## src/rtl/pulse_peak_detector.sv

```systemverilog
// pulse_peak_detector
// Watches the filtered sample stream for threshold crossings and measures each
// pulse: peak amplitude, timestamp of the first peak sample, width above
// threshold, and a pile-up flag for multiple maxima or over-long pulses.
// Finished measurements sit in a single-entry valid/ready output register;
// events that arrive while it is full are counted in drop_count.
module pulse_peak_detector #(
    parameter int DATA_W  = 19,
    parameter int TIME_W  = 16,
    parameter int MAX_LEN = 64,
    parameter int HOLDOFF = 8
) (
    input  logic                     clk,
    input  logic                     reset,
    input  logic signed [DATA_W-1:0] input_data,
    input  logic signed [DATA_W-1:0] threshold,
    input  logic                     out_ready,
    output logic                     out_valid,
    output logic signed [DATA_W-1:0] out_amplitude,
    output logic [TIME_W-1:0]        out_time,
    output logic [7:0]               out_width,
    output logic                     out_pileup,
    output logic [7:0]               drop_count
);

    localparam int HOLD_W = (HOLDOFF > 1) ? $clog2(HOLDOFF) : 1;
    localparam logic [HOLD_W-1:0] HOLD_LAST = HOLD_W'((HOLDOFF > 0) ? HOLDOFF - 1 : 0);
    localparam logic [7:0] MAX_WIDTH = 8'(MAX_LEN);

    typedef enum logic [1:0] {IDLE, ABOVE, WAIT_LOW, HOLD} state_t;

    // With no holdoff configured the detector re-arms straight away.
    localparam state_t AFTER_PULSE = (HOLDOFF > 0) ? HOLD : IDLE;

    state_t                    state_q, state_d;
    logic [TIME_W-1:0]         ts_q, ts_d;
    logic signed [DATA_W-1:0]  peak_q, peak_d;
    logic [TIME_W-1:0]         peak_t_q, peak_t_d;
    logic [7:0]                width_q, width_d;
    logic                      falling_q, falling_d;
    logic                      pileup_q, pileup_d;
    logic signed [DATA_W-1:0]  prev_q, prev_d;
    logic [HOLD_W-1:0]         hold_cnt_q, hold_cnt_d;

    logic                      out_valid_q, out_valid_d;
    logic signed [DATA_W-1:0]  out_amplitude_q, out_amplitude_d;
    logic [TIME_W-1:0]         out_time_q, out_time_d;
    logic [7:0]                out_width_q, out_width_d;
    logic                      out_pileup_q, out_pileup_d;
    logic [7:0]                drop_count_q, drop_count_d;

    logic                      above;
    logic                      emit;
    logic                      load;
    logic signed [DATA_W-1:0]  ev_amp;
    logic [TIME_W-1:0]         ev_time;
    logic [7:0]                ev_width;
    logic                      ev_pileup;

    assign above = input_data > threshold;

    // Pulse measurement FSM: tracks peak/shape and decides when an event is emitted.
    always_comb begin
        state_d    = state_q;
        ts_d       = ts_q + 1'b1;
        peak_d     = peak_q;
        peak_t_d   = peak_t_q;
        width_d    = width_q;
        falling_d  = falling_q;
        pileup_d   = pileup_q;
        prev_d     = prev_q;
        hold_cnt_d = hold_cnt_q;
        emit       = 1'b0;
        ev_amp     = peak_q;
        ev_time    = peak_t_q;
        ev_width   = width_q;
        ev_pileup  = pileup_q;

        case (state_q)
            IDLE: begin
                if (above) begin
                    peak_d    = input_data;
                    peak_t_d  = ts_q;
                    width_d   = 8'd1;
                    falling_d = 1'b0;
                    pileup_d  = 1'b0;
                    prev_d    = input_data;
                    if (MAX_WIDTH == 8'd1) begin
                        emit      = 1'b1;
                        ev_amp    = input_data;
                        ev_time   = ts_q;
                        ev_width  = MAX_WIDTH;
                        ev_pileup = 1'b1;
                        state_d   = WAIT_LOW;
                    end else begin
                        state_d = ABOVE;
                    end
                end
            end
            ABOVE: begin
                if (above) begin
                    width_d = width_q + 8'd1;
                    if (input_data > peak_q) begin
                        peak_d   = input_data;
                        peak_t_d = ts_q;
                    end
                    if (input_data < prev_q) begin
                        falling_d = 1'b1;
                    end else if (falling_q && (input_data > prev_q)) begin
                        pileup_d  = 1'b1;
                        falling_d = 1'b0;
                    end
                    prev_d = input_data;
                    if (width_d == MAX_WIDTH) begin
                        emit      = 1'b1;
                        ev_amp    = peak_d;
                        ev_time   = peak_t_d;
                        ev_width  = MAX_WIDTH;
                        ev_pileup = 1'b1;
                        state_d   = WAIT_LOW;
                    end
                end else begin
                    emit       = 1'b1;
                    hold_cnt_d = '0;
                    state_d    = AFTER_PULSE;
                end
            end
            WAIT_LOW: begin
                if (!above) begin
                    hold_cnt_d = '0;
                    state_d    = AFTER_PULSE;
                end
            end
            HOLD: begin
                if (hold_cnt_q == HOLD_LAST) begin
                    state_d = IDLE;
                end else begin
                    hold_cnt_d = hold_cnt_q + 1'b1;
                end
            end
            default: begin
                state_d = IDLE;
            end
        endcase
    end

    // Output register: load on emit when free or draining this edge, otherwise count a drop.
    always_comb begin
        load            = emit && (!out_valid_q || out_ready);
        out_valid_d     = out_valid_q;
        out_amplitude_d = out_amplitude_q;
        out_time_d      = out_time_q;
        out_width_d     = out_width_q;
        out_pileup_d    = out_pileup_q;
        drop_count_d    = drop_count_q;

        if (load) begin
            out_valid_d     = 1'b1;
            out_amplitude_d = ev_amp;
            out_time_d      = ev_time;
            out_width_d     = ev_width;
            out_pileup_d    = ev_pileup;
        end else begin
            if (out_valid_q && out_ready) begin
                out_valid_d = 1'b0;
            end
            if (emit && (drop_count_q != 8'hFF)) begin
                drop_count_d = drop_count_q + 8'd1;
            end
        end
    end

    // State and output registers; reset clears everything and discards any partial pulse.
    always_ff @(posedge clk) begin
        if (reset) begin
            state_q         <= IDLE;
            ts_q            <= '0;
            peak_q          <= '0;
            peak_t_q        <= '0;
            width_q         <= '0;
            falling_q       <= 1'b0;
            pileup_q        <= 1'b0;
            prev_q          <= '0;
            hold_cnt_q      <= '0;
            out_valid_q     <= 1'b0;
            out_amplitude_q <= '0;
            out_time_q      <= '0;
            out_width_q     <= '0;
            out_pileup_q    <= 1'b0;
            drop_count_q    <= '0;
        end else begin
            state_q         <= state_d;
            ts_q            <= ts_d;
            peak_q          <= peak_d;
            peak_t_q        <= peak_t_d;
            width_q         <= width_d;
            falling_q       <= falling_d;
            pileup_q        <= pileup_d;
            prev_q          <= prev_d;
            hold_cnt_q      <= hold_cnt_d;
            out_valid_q     <= out_valid_d;
            out_amplitude_q <= out_amplitude_d;
            out_time_q      <= out_time_d;
            out_width_q     <= out_width_d;
            out_pileup_q    <= out_pileup_d;
            drop_count_q    <= drop_count_d;
        end
    end

    assign out_valid     = out_valid_q;
    assign out_amplitude = out_amplitude_q;
    assign out_time      = out_time_q;
    assign out_width     = out_width_q;
    assign out_pileup    = out_pileup_q;
    assign drop_count    = drop_count_q;

endmodule

```

## config.mk

```make
export PLATFORM = asap7
export DESIGN_NAME = pulse_peak_detector
export DESIGN_NICKNAME = d
export VERILOG_FILES = /design/src/rtl/pulse_peak_detector.sv
export SDC_FILE = /design/constraint.sdc
export NUM_CORES = 1
export LEC_CHECK = 0
export ABC_AREA = 1
export BUFFER_PORTS_ARGS = -buffer_cell BUFx2_ASAP7_75t_R
export CAP_MARGIN = 20
export CELL_PAD_IN_SITES_DETAIL_PLACEMENT = 0
export CELL_PAD_IN_SITES_GLOBAL_PLACEMENT = 1
export CORE_AREA = 1 1 22.8 31.6
export CORNER = WC
export CTS_CLUSTER_SIZE = 20
export DETAILED_ROUTE_END_ITERATION = 12
export DIE_AREA = 0 0 23.8 32.6
export PLACE_DENSITY = 0.55
export SLEW_MARGIN = 40
export SYNTH_ARGS = -nofsm -noshare
export SYNTH_HDL_FRONTEND = slang
export SYNTH_SLANG_ARGS = --single-unit
```

## constraint.sdc

```tcl
# times in ps, capacitances in fF
create_clock -name clk -period 530 [get_ports clk]
set_input_delay 53 -clock clk [delete_from_list [all_inputs] [get_ports clk]]
set_output_delay 53 -clock clk [all_outputs]
set_load 5 [all_outputs]
```

# Word level (Yosys, flattened, before mapping)
# Index checks and enable logic that the tools add are counted.
[totals]
reg_bits = 138
in_bits = 41
[op_classes]
addsub = 4
n_lt_le_gt_ge = 4
muxes = 46
reduce_logical = 19
n_eq_ne = 16
n_bitwise = 1
[ops]
columns = ["operator", "count"]
rows = [
  ["two-way mux 19 bit", 6],
  ["two-way mux 16 bit", 6],
  ["> comparator 19 bit", 3],
  ["two-way mux 8 bit", 5],
  ["case mux 19 bit (2 select lines)", 1],
  ["case mux 16 bit (2 select lines)", 1],
  ["< comparator 19 bit", 1],
  ["adder 16 x 1 -> 16 bit (second input constant)", 1],
  ["adder 8 x 1 -> 8 bit (second input constant)", 2],
  ["!= test 2 bit (second input constant)", 8],
  ["case mux 8 bit (2 select lines)", 1],
  ["two-way mux 1 bit", 15],
  ["two-way mux 2 bit", 5],
  ["== test 8 x 7 -> 1 bit (second input constant)", 1],
  ["!= test 8 bit (second input constant)", 1],
  ["case mux 2 bit (4 select lines)", 1],
  ["AND reduction 4 bit", 2],
  ["two-way mux 3 bit", 2],
  ["!= test 3 bit (second input constant)", 2],
  ["case mux 3 bit (2 select lines)", 1],
  ["AND reduction 3 bit", 2],
  ["nonzero test 2 bit", 3],
  ["AND reduction 5 bit", 1],
  ["== test 2 bit (second input constant)", 2],
  ["other kinds (11)", 17],
]

# Depth between registers and ports, before layout
# Gate-level depths: netlist (run 1).
[logic_depth]
depth_word = 8
depth_mapped = 16
ltp_nobuf = 14

# Worst setup path before layout (run 1)
# No wires, ideal clock.
[synth_path]
kind = "reg-to-reg"
startpoint = "reg width_q[0]"
endpoint = "reg out_amplitude_q[0] (netlist: out_amplitude[0])"
stages_incl_launch_ff = 13
required_ps = 500.6
n_path_buf = 1
arrival_ps = 527.1
setup_time_ps = 29.4
setup_slack_ps = -26.5
path_cell_list = "DFFHQNx1 -> INVx1 -> AND3x1 -> AND3x1 -> INVx1 -> NOR2x1 -> NAND2x2 -> NOR2x2 -> INVx5 -> BUFx12f -> AOI21x1 -> NOR2x1 -> NOR2x2"
[synth_via]
elab_chain_cells = 6
elab_cells_between_ends = 9
cone_classes = "add/sub: 1; eq/ne: 1; mux: 6; reduce/logical: 1"
[synth_rtl]
columns = ["item", "line_no", "source"]
rows = [
  ["start, declared", "39", "logic [7:0] width_q, width_d;"],
  ["start signal, assigned", "196", "width_q <= width_d;"],
  ["adder 8 x 1 -> 8 bit (*)", "102", "width_d = width_q + 8'd1;"],
  ["== test 8 x 7 -> 1 bit (*)", "114", "if (width_d == MAX_WIDTH) begin"],
  ["two-way mux 1 bit", "114", ""],
  ["two-way mux 1 bit", "101", "if (above) begin"],
  ["two-way mux 1 bit", "79", "case (state_q)"],
  ["logical AND 1 bit", "149", "load = emit && (!out_valid_q || out_ready);"],
  ["end signal, assigned", "202", "out_amplitude_q <= out_amplitude_d;"],
  ["end, declared", "46", "logic signed [DATA_W-1:0] out_amplitude_q, out_amplitude_d;"],
]
# Mark *: on every way between the ends. The rest lies on a longest branch, timed or not.
# A chain may end at the register's enable or synchronous reset.

# Worst setup path after layout (run 1)
[layout_path]
startpoint = "reg peak_q[17]"
endpoint = "reg peak_t_q[12]"
[layout_via]
elab_chain_cells = 4
[layout_rtl]
columns = ["item", "line_no", "source"]
rows = [
  ["start, declared", "37", "logic signed [DATA_W-1:0] peak_q, peak_d;"],
  ["start signal, assigned", "194", "peak_q <= peak_d;"],
  ["> comparator 19 bit", "103", "if (input_data > peak_q) begin"],
  ["two-way mux 16 bit", "103", ""],
  ["two-way mux 16 bit", "101", ""],
  ["case mux 16 bit (2 select lines)", "79", ""],
  ["end signal, assigned", "195", "peak_t_q <= peak_t_d;"],
  ["end, declared", "38", "logic [TIME_W-1:0] peak_t_q, peak_t_d;"],
]
# Every way passes these cells. The select of a mux whose other input is x is not followed.

==> results.md, run 1 <==
* Power per Cell Area at ~6300 nW/um2
* Worst r2r path cells at 14
* Area overhead of the layout relative to synthesis at 18.50%
* Area enclosed by the die boundary at about 780 um2
* Final Net Count at roughly 1,600
* Fraction of registers with async set or reset after synthesis at 0
* Critical Path Max Stage Delay at ~98 ps
* DRC Markers at 0
* Max-slew violation count at 0
* Average detailed-routed wire length per instance at 2.157 um
* Hold Crit Class: input pin to flip-flop
* Synthesized area per cell at 0.1191 um2
* Hold violation total from the final report at 0
* Data arrival at the endpoint of the critical path at 620 ps
* Max-cap viol count at 0
* Storage cell area at between 40 and 50 um2
* Total setup violations reported at the end of the flow at 0
* Share of the cycle needed by the critical path after routing at 0.9994
* Cts bufs inserted at 17
* Wire length on M4 at between 200 and 250 um
* Register bit count reported by yosys at 138
* Placeable core area at 664.0 um2
* Total congestion overflow at 0
* Number of rows in the core area at ~110
* Setup repair after global routing missed its margin: true
* Via count at approximately 11,000
* Design Power at about 1.2 mW
* Buffers on Ports at 93
* Setup slack after placement at -38.50 ps
* Maximum number of pins on one net before global-route repair at 36
* Area of the mapped netlist at 163.8 um2
* Vias in the first global route at 10,600
* Final HPWL from detailed placement at approximately 3.1 mm
* Highest routing layer actually used: M5
* Worst setup path class: flip-flop to flip-flop
* Library cell used as clock root buffer: BUFx8
* Clk pin slew, worst setup/hold paths at between 15 and 20 ps
* Final Instance Count excl. Fillers at between 1,500 and 2,000
* Routed via count divided by cell count at approximately 6.3
* CP Max Fanout at 23
* Worst skew pair latency at ~120 ps
* Post-route M2 wirelength at 1.608 mm
* Number of inserted filler cells in the final layout at just over 3,000
* Data required time of the critical path at ~620 ps
* Wire length on M3 at between 2 and 2.5 mm
* Maximum clock frequency at 1.888 GHz
* CTS HTree Levels at 4
* Total global-route track usage at 0.06132
* Number of nets in the synthesized netlist at approximately 1,400
* Routed wire length at around 4 mm
* Die height at ~33 um
* Hold-critical path depth at 4
* Outcome: completed
* Leakage Power at between 2000 and 2500 nW
* Weighted congestion at the end of routability-driven global placement at around 0.55
* Time the final worst path needs with I/O delays and setup at about 530 ps
* Worst-case clock skew at 10.55 ps
* Synth warnings at 1
* Top cell by count, worst path: NAND2x1
* Cells after synthesis at 1,375
* DRC marker count from the first detailed-route iteration at 92
* Number of ports placed on the die boundary at 94
* Number of diodes added for antenna fixing at 0
* Slew @ Worst Pin at 165.0 ps
* Fraction of final layout cells sized beyond drive strength 1 at 0.3039
* Residual antenna-violating net count after detailed routing at 0
* Crit-path slowest cell: DFFHQNx1
* Setup tns final at 0 ps
* Nature of the critical path startpoint: flip-flop
* Sort of element at the end of the critical path: flip-flop
* Post-Place Cells at between 1,500 and 2,000
* Area of the multi-input gates at approximately 110 um2
* First-pass GRT wire length at ~5.9 mm
* Distinct cells, synth at 36
* Critical path, cell by cell: AND2x2, NOR2x1, NAND2x1, NOR2x1, BUFx3, NAND2x1, OAI21x1, INVx1, AOI21x1, BUFx10, NAND2x1, NAND2x1, NOR2x1, NOR3x2
* Starting Density at 0.2467
* Max VDD drop at approximately 2500 uV
* TritonCTS clock tree: built
* Register area share after synthesis at 0.2456
* Slew HR at 0.4844
* Top FF cell, synth: DFFHQNx1
* Pre-antenna DRT Iters at 3
* Setup WS post-layout at around 0.33 ps
* CTS Buffer Depth at 2
* Width of the die at 23.80 um
* # clock sinks at ~140
[cells by family after synthesis]
family	after synthesis	synth area share
AO/OA/AOI/OAI	349	0.2372
XOR/XNOR	52	0.05162
adder cells (fa/ha/maj)	5	0.004005
flip-flops	138	0.2456
AND/OR/NAND/NOR	556	0.3608
buffers and inverters	275	0.1007
[critical path, delay by kind of cell (launching register included)]
kind | cells | cell delay, ps
simple gates | 9 | 230
buf+inv | 3 | 105
flops | 1 | 98
compound gates | 2 | 58
[Yosys cell counts, types with 35 or more instances]
library cell | count | area share
AND3x1 | 35 | 0.019
AO21x1 | 64 | 0.034
AOI21x1 | 97 | 0.069
BUFx2 | 36 | 0.016
DFFHQNx1 | 138 | 0.25
INVx1 | 185 | 0.049
NAND2x1 | 179 | 0.096
NAND3x1 | 46 | 0.045
NOR2x1 | 173 | 0.092
NOR2x2 | 45 | 0.040
OAI21x1 | 140 | 0.10
XOR2x2 | 39 | 0.038
[state kept, by name, indices dropped and copies added (netlist names), 2 cells and up]
register	cells
width_q	8
out_width	8
ts_q	16
peak_t_q	16
state_q	2
peak_q	19
drop_count	8
out_amplitude	19
prev_q	19
hold_cnt_q	3
out_time	16
[placed cells by master, fill, tap and decap left out, types with 6 or more instances in the layout]
cell	synthesis	final
NAND3x1	46	46
NOR2x2	45	48
NOR3x2	9	9
INVx1	185	180
AND2x2	20	20
AND3x1	35	34
DFFHQNx1	138	138
NOR3x1	31	31
BUFx2	36	194
BUFx6f	4	33
NAND2x2	6	9
AO21x1	64	64
INVx2	6	9
NAND2x1	179	176
NOR2x1	173	170
BUFx16f	0	18
AOI22x1	6	6
OA21x2	33	33
BUFx3	26	24
XOR2x2	39	39
AOI21x1	97	97
OAI21x1	140	140
[cell type report]
type / instances / share of cell area
Timing Repair Buffer: 260 / 0.1181
Clock buffer: 24 / 0.03673
Tap cell: 226 / 0.03395
Multi-Input combinational cell: 962 / 0.5534
Inverter: 194 / 0.04536
Clock inverter: 8 / 0.005107
Sequential cell: 138 / 0.2073
[metrics by stage]
stage	utilization	instance area, um2	hold slack, ps
after floorplan	-	164.1	74.17
after global placement	0.2760	183.2	78.34
after detailed placement	0.2769	183.9	77.64
final	0.2924	194.1	10.45
after global routing	0.2924	194.1	5.928
after CTS	0.2893	192.1	3.851
[routing by layer]
metal  up-vias  track usage
M3         328       0.1271
M2        6218       0.1399
M5           0      0.01456
M1        4736            -
M7           -            0
M4          72      0.01551
M6           0            0
[worst paths after layout]
path / from / slack [ps] / to
worst min register to register: hold_cnt_q[2] / 77 / hold_cnt_q[2]
worst min-delay path: input_data[0] / 10 / prev_q[0]
worst max-delay path: peak_q[17] / 0.3 / peak_t_q[12]
worst max register to register: peak_q[17] / 0.3 / peak_t_q[12]
[power by group]
group / total [mW] / switching, mW / internal (mW) / leakage, nW
clock: 0.359 / 0.125 / 0.233 / 168
combinational: 0.532 / 0.324 / 0.207 / 1780
sequential: 0.339 / 0.0257 / 0.313 / 370
[what timing repair did]
action | CTS | global route
gates cloned | 0 | 4
pin swaps | 0 | 11
setup buffers | 0 | 7
hold endpoints to repair | 0 | 10
hold buffers | 0 | 1
resized for setup | 2 | 25
setup endpoints to repair | 70 | 76
No activity file was read; power rests on OpenSTA's default activity.
==> run 2: changes to the inputs <==
CORE_AREA = 1 1 26.7 26.9   (was 1 1 22.8 31.6)
DIE_AREA = 0 0 27.7 27.9   (was 0 0 23.8 32.6)
RECOVER_POWER = 100   (was default)
==> results.md, run 2 (synthesis gave the netlist of run 1 again) <==
* Worst r2r path cells at 13 (-1)
* Via count at 11,490 (+1.2%)
* Min-Delay Endpoint: out_time[3]
* Worst-case clock skew at 10.14 ps (-0.4161 ps)
* Storage cell area at 40.24 um2 (unchanged)
* Wire length on M3 at 1.787 mm (-11%)
* Setup repair after global routing missed its margin: true
* Slew @ Worst Pin at 164.2 ps (-0.8020 ps)
* Hold violation total from the final report at 0 (unchanged)
* Area overhead of the layout relative to synthesis at 18.40% (about the same)
* Total setup violations reported at the end of the flow at 0 (unchanged)
* Setup slack, reg-to-reg at 18 ps (+18 ps)
* CP Max Fanout at 7 (-70%)
* Hold-critical path depth at 5 (+1)
* First-pass GRT wire length at 5.988 mm (+0.71%)
* Maximum number of pins on one net before global-route repair at 37 (+2.8%)
* Worst setup path class: flip-flop to flip-flop
* Time the final worst path needs with I/O delays and setup at 511.8 ps (-17.82 ps)
* DRC marker count from the first detailed-route iteration at 101 (+9.8%)
* Average detailed-routed wire length per instance at 2.102 um (-2.5%)
* Vias in the first global route at 10,930 (+3.1%)
* Design Power at 1.219 mW (-0.92%)
* Commonest non-fill, non-tap cell in the layout: BUFx2
* Total global-route track usage at 0.06200 (+0.0006720)
* Weighted congestion at the end of routability-driven global placement at 0.5496 (-0.92%)
* Nature of the critical path startpoint: flip-flop
* Outcome: completed
* Final cell utilization of the core at 0.2948 (+0.002416)
* DRC Markers at 0 (unchanged)
* Area of the multi-input gates at 107.1 um2 (-0.27%)
* Final Instance Count excl. Fillers at 1,835 (+1.3%)
* Max-cap viol count at 0 (unchanged)
* Residual antenna-violating net count after detailed routing at 0 (unchanged)
* Max VDD drop at 3432 uV (+35%)
* Final HPWL from detailed placement at 3.016 mm (-1.7%)
* Pre-antenna DRT Iters at 3 (unchanged)
* Starting Density at 0.2490 (+0.002264)
* # clock sinks at 138 (unchanged)
* CTS Buffer Depth at 2 (unchanged)
* Critical path, cell by cell: NAND2x1, INVx1, NOR2x1, NAND2x1, NOR2x1, AND3x1, AND2x2, NOR2x2, BUFx6f, OAI21x1, AOI21x1, NOR2x1, NOR2x2
* Clk pin slew, worst setup/hold paths at 20 ps (about the same)
* Number of rows in the core area at 95 (-16%)
* Routed wire length at 3.858 mm (-1.3%)
* Top cell by count, worst path: NOR2x1
* Total placed instance area at 185.4 um2 (+0.84%)
* Post-route M2 wirelength at 1.764 mm (+9.7%)
* Hold Crit Class: input pin to flip-flop
* Width of the die at 27.70 um (+16%)
* Final Net Count at 1,625 (+0.68%)
* Worst skew pair latency at 117 ps (-2 ps)
* Area enclosed by the die boundary at 772.8 um2 (-0.39%)
* Worst min-delay path startpoint: reset
* Number of inserted filler cells in the final layout at 3,243 (+5.5%)
* Max-slew violation count at 0 (unchanged)
* Leakage Power at 2314 nW (-0.18%)
* Number of ports placed on the die boundary at 94 (unchanged)
* Data required time of the critical path at 632 ps (+12 ps)
* Buffers on Ports at 93 (unchanged)
* Share of the cycle needed by the critical path after routing at 0.9658 (-0.03362)
* Wire length on M4 at 227 um (+4.1%)
* Number of diodes added for antenna fixing at 0 (unchanged)
* Worst slack on hold paths at 7.605 ps (-2.844 ps)
* Slew HR at 0.4869 (+0.002506)
* Total congestion overflow at 0 (unchanged)
* Sort of element at the end of the critical path: flip-flop
* CTS HTree Levels at 4 (unchanged)
* Die height at 27.90 um (-14%)
* Setup slack after placement at -46.28 ps (-7.783 ps)
* Area of all placed cells without fillers at 194.0 um2 (about the same)
* TritonCTS clock tree: built
* Crit-path slowest cell: DFFHQNx1
* Maximum clock frequency at 1.954 GHz (+3.5%)
* Setup WS post-layout at 18.15 ps (+17.82 ps)
* Setup tns final at 0 ps (unchanged)
* Cts bufs inserted at 17 (unchanged)
* Worst R2R End: out_amplitude[14]
* Data arrival at the endpoint of the critical path at 614 ps (-6 ps)
* Fraction of final layout cells sized beyond drive strength 1 at 0.3049 (+0.001038)
* Most frequent cells in the layout: BUFx2, INVx1, NAND2x1, NOR2x1, OAI21x1
* Post-Place Cells at 1,795 (+1.6%)
* Power per Cell Area at 6283 nW/um2 (-0.83%)
* Highest routing layer actually used: M5
* Reg-to-reg startpoint: peak_q[8]
* Library cell used as clock root buffer: BUFx8
* Critical Path Max Stage Delay at 96 ps (-2 ps)
* Placeable core area at 657.9 um2 (-0.91%)
* Routed via count divided by cell count at 6.263 (about the same)
==> run 2: area by class of cell <==
cell class / instances / area share
flip-flops and latches: 138 / 0.2075
multi-input cells: 962 / 0.5524
inverters: 194 / 0.04533
clock buffers: 27 / 0.03759
clock inverters: 5 / 0.002481
repair buffers: 271 / 0.1189
well taps: 238 / 0.03578
==> run 2: how the worst max path moves through the flow <==
stage	end	slack [ps]	from
global route	out_amplitude[8]	-1	peak_q[16]
CTS	out_amplitude[8]	-0.4	peak_q[17]
detailed placement	peak_t_q[15]	-46	input_data[6]
global placement	peak_t_q[13]	-44	input_data[6]
floorplan	peak_t_q[13]	0.3	peak_q[14]
finish	out_amplitude[14]	18	peak_q[8]
==> run 2: power by group <==
part           total [mW]  switching [mW]  internal [mW]
Sequential          0.338          0.0246          0.313
Combinational       0.529           0.323          0.205
Clock               0.352           0.119          0.233
Total                1.22           0.466          0.751
==> run 2: layer usage <==
| layer | vias to the layer above | track usage |
|---|---|---|
| M6 | 0 | 0 |
| M7 | - | 0 |
| M5 | 0 | 0.01352 |
| M4 | 71 | 0.01757 |
| M3 | 313 | 0.1194 |
| M2 | 6351 | 0.1516 |
| M1 | 4758 | - |
==> run 2: worst max-delay path: cells and delay by family, from the launching register on <==
| kind | cells | cell delay [ps] |
|---|---|---|
| DFF | 1 | 96 |
| buffers and inverters | 2 | 62 |
| and+or+nand+nor | 9 | 280 |
| AOI/OAI and AO/OA | 2 | 55 |
==> run 2: repair_timing <==
item                                   4_1_cts  5_1_grt
setup buffers                                0        6
pin swaps                                    0        9
hold buffers                                 1        0
endpoints found under the hold margin        9        0
setup endpoints to repair                    2       66
cloned                                       0        1
gates resized for setup                      1       11
==> run 3: changes to the inputs <==
HOLD_SLACK_MARGIN = 3.0   (was default)
PLACE_DENSITY = default   (was 0.55)
PLACE_DENSITY_LB_ADDON = 0.1   (was default)
==> results.md, run 3 (synthesis gave the netlist of run 1 again) <==
* Number of diodes added for antenna fixing at 0 (unchanged)
* Total setup violations reported at the end of the flow at 0 (unchanged)
* Slew @ Worst Pin at 173.9 ps (+9.724 ps)
* Residual antenna-violating net count after detailed routing at 0 (unchanged)
* Slew HR at 0.4565 (-0.03039)
* Share of the cycle needed by the critical path after routing at 0.9706 (+0.004831)
* Setup repair after global routing missed its margin: true
* Die height at 27.90 um (unchanged)
* Outcome: completed
* Area of the multi-input gates at 107.0 um2 (about the same)
* First-pass GRT wire length at 6.282 mm (+4.9%)
* Via count at 11,490 (+0.0087%)
* CTS Buffer Depth at 2 (unchanged)
* Buffers on Ports at 93 (unchanged)
* Fraction of final layout cells sized beyond drive strength 1 at 0.3085 (+0.003511)
* Cts bufs inserted at 17 (unchanged)
* TritonCTS clock tree: built
* Worst skew pair latency at 119 ps (+2 ps)
* Max VDD drop at 3057 uV (-11%)
* CTS HTree Levels at 4 (unchanged)
* CP Max Fanout at 17 (+10)
* Startpoint of the worst setup timing path: peak_q[16]
* Leakage Power at 2346 nW (+1.4%)
* Max-slew violation count at 0 (unchanged)
* Pre-antenna DRT Iters at 5 (+2)
* Worst-case clock skew at 9.064 ps (-1.075 ps)
* Routed via count divided by cell count at 6.226 (-0.59%)
* Width of the die at 27.70 um (unchanged)
* Power per Cell Area at 6428 nW/um2 (+2.3%)
* Maximum clock frequency at 1.944 GHz (-0.50%)
* Weighted congestion at the end of routability-driven global placement at 0.5534 (+0.69%)
* Critical path, cell by cell: AND2x2, NOR2x1, NAND2x1, NOR2x1, NAND3x1, INVx1, AND2x2, NOR2x1, BUFx6f, OAI21x1, NAND2x1, NOR2x1, NOR3x2
* Final Net Count at 1,637 (+0.74%)
* Time the final worst path needs with I/O delays and setup at 514.4 ps (+2.560 ps)
* Area overhead of the layout relative to synthesis at 19.94%
* Critical Path Max Stage Delay at 90 ps (-6 ps)
* # clock sinks at 138 (unchanged)
* Data arrival at the endpoint of the critical path at 608 ps (-7 ps)
* Clk pin slew, worst setup/hold paths at 20 ps (about the same)
* Hold Crit Class: input pin to flip-flop
* Number of ports placed on the die boundary at 94 (unchanged)
* DRC Markers at 0 (unchanged)
* DRC marker count from the first detailed-route iteration at 112 (+11%)
* Starting Density at 0.2490 (unchanged)
* Worst min-delay path startpoint: out_ready
* Library cell used as clock root buffer: BUFx8
* Vias in the first global route at 10,970 (+0.37%)
* Total global-route track usage at 0.06722 (+0.005223)
* Average detailed-routed wire length per instance at 2.261 um (+7.5%)
* Sort of element at the end of the critical path: flip-flop
* Data required time of the critical path at 623 ps (-9 ps)
* Nature of the critical path startpoint: flip-flop
* Routed wire length at 4.173 mm (+8.2%)
* Design Power at 1.263 mW (+3.6%)
* Maximum number of pins on one net before global-route repair at 35 (-5.4%)
* Final cell utilization of the core at 0.2986 (+0.003834)
* Worst setup path class: flip-flop to flip-flop
* Reg-to-reg startpoint: peak_q[16]
* Hold violation total from the final report at 0 (unchanged)
* Final HPWL from detailed placement at 3.245 mm (+7.6%)
* Placeable core area at 657.9 um2 (unchanged)
* Number of rows in the core area at 95 (unchanged)
* Storage cell area at 40.24 um2 (unchanged)
* Most frequent cells in the layout: BUFx2, INVx1, NAND2x1, NOR2x1, OAI21x1
* Commonest non-fill, non-tap cell in the layout: BUFx2
* Number of inserted filler cells in the final layout at 3,276 (+1.0%)
* Top cell by count, worst path: NOR2x1
* Max-cap viol count at 0 (unchanged)
* Crit-path slowest cell: DFFHQNx1
* Area enclosed by the die boundary at 772.8 um2 (unchanged)
* Total congestion overflow at 0 (unchanged)
-- run 3: final cells by class --
cell class	instances	area share
Sequential cell	138	0.2048
Clock inverter	3	0.002375
Clock buffer	28	0.04259
Multi-Input combinational cell	962	0.5448
Timing Repair Buffer	283	0.1254
Inverter	194	0.04467
Tap cell	238	0.03532
-- run 3: stage by stage --
stage / instances / worst slack (ps) / TNS, ps / hold slack (ps) / cell area [um2]
finish: 1846 / 15.59 / 0 / 11.77 / 196.5
global route: 1846 / -7.469 / -80.61 / 6.325 / 196.5
CTS: 1838 / 5.264 / 0 / 4.288 / 195.8
detailed placement: 1807 / -46.26 / -2994 / 78.45 / 187.0
global placement: 1805 / -44.36 / -2910 / 78.37 / 186.4
floorplan: 1375 / 0.3111 / 0 / 74.17 / 164.1
-- run 3: metal layers --
metal	up-vias	GRT usage	wire length, um
M7	-	0	0
M6	0	0	0
M5	0	0.01425	91
M4	78	0.02141	218
M3	310	0.1223	1853
M2	6325	0.1711	2009
M1	4781	-	-
-- run 3: where the power goes --
group | leakage, nW | internal [mW] | total (mW) | switching [mW]
Combinational | 1790 | 0.208 | 0.537 | 0.327
Sequential | 370 | 0.313 | 0.337 | 0.0241
Clock | 186 | 0.269 | 0.389 | 0.119
-- run 3: worst paths after layout --
check                                endpoint  slack [ps]  cells past startpoint
worst max-delay path              peak_t_q[9]          16                     13
worst min register to register  hold_cnt_q[2]          79                      1
worst min-delay path                out_valid          12                      3
worst max register to register    peak_t_q[9]          16                     13
-- run 3: worst max-delay path, delay by kind of cell, from the launching register on --
kind / cells / cell delay, ps
buffers and inverters: 2 / 73
AND/OR/NAND/NOR: 10 / 284
AO/OA/AOI/OAI: 1 / 31
flip-flops: 1 / 90
-- run 3: timing repair --
| action | in CTS | in global routing |
|---|---|---|
| gates resized for setup | 0 | 11 |
| setup endpoints to repair | 0 | 71 |
| setup buffers | 0 | 6 |
| hold buffers | 0 | 0 |
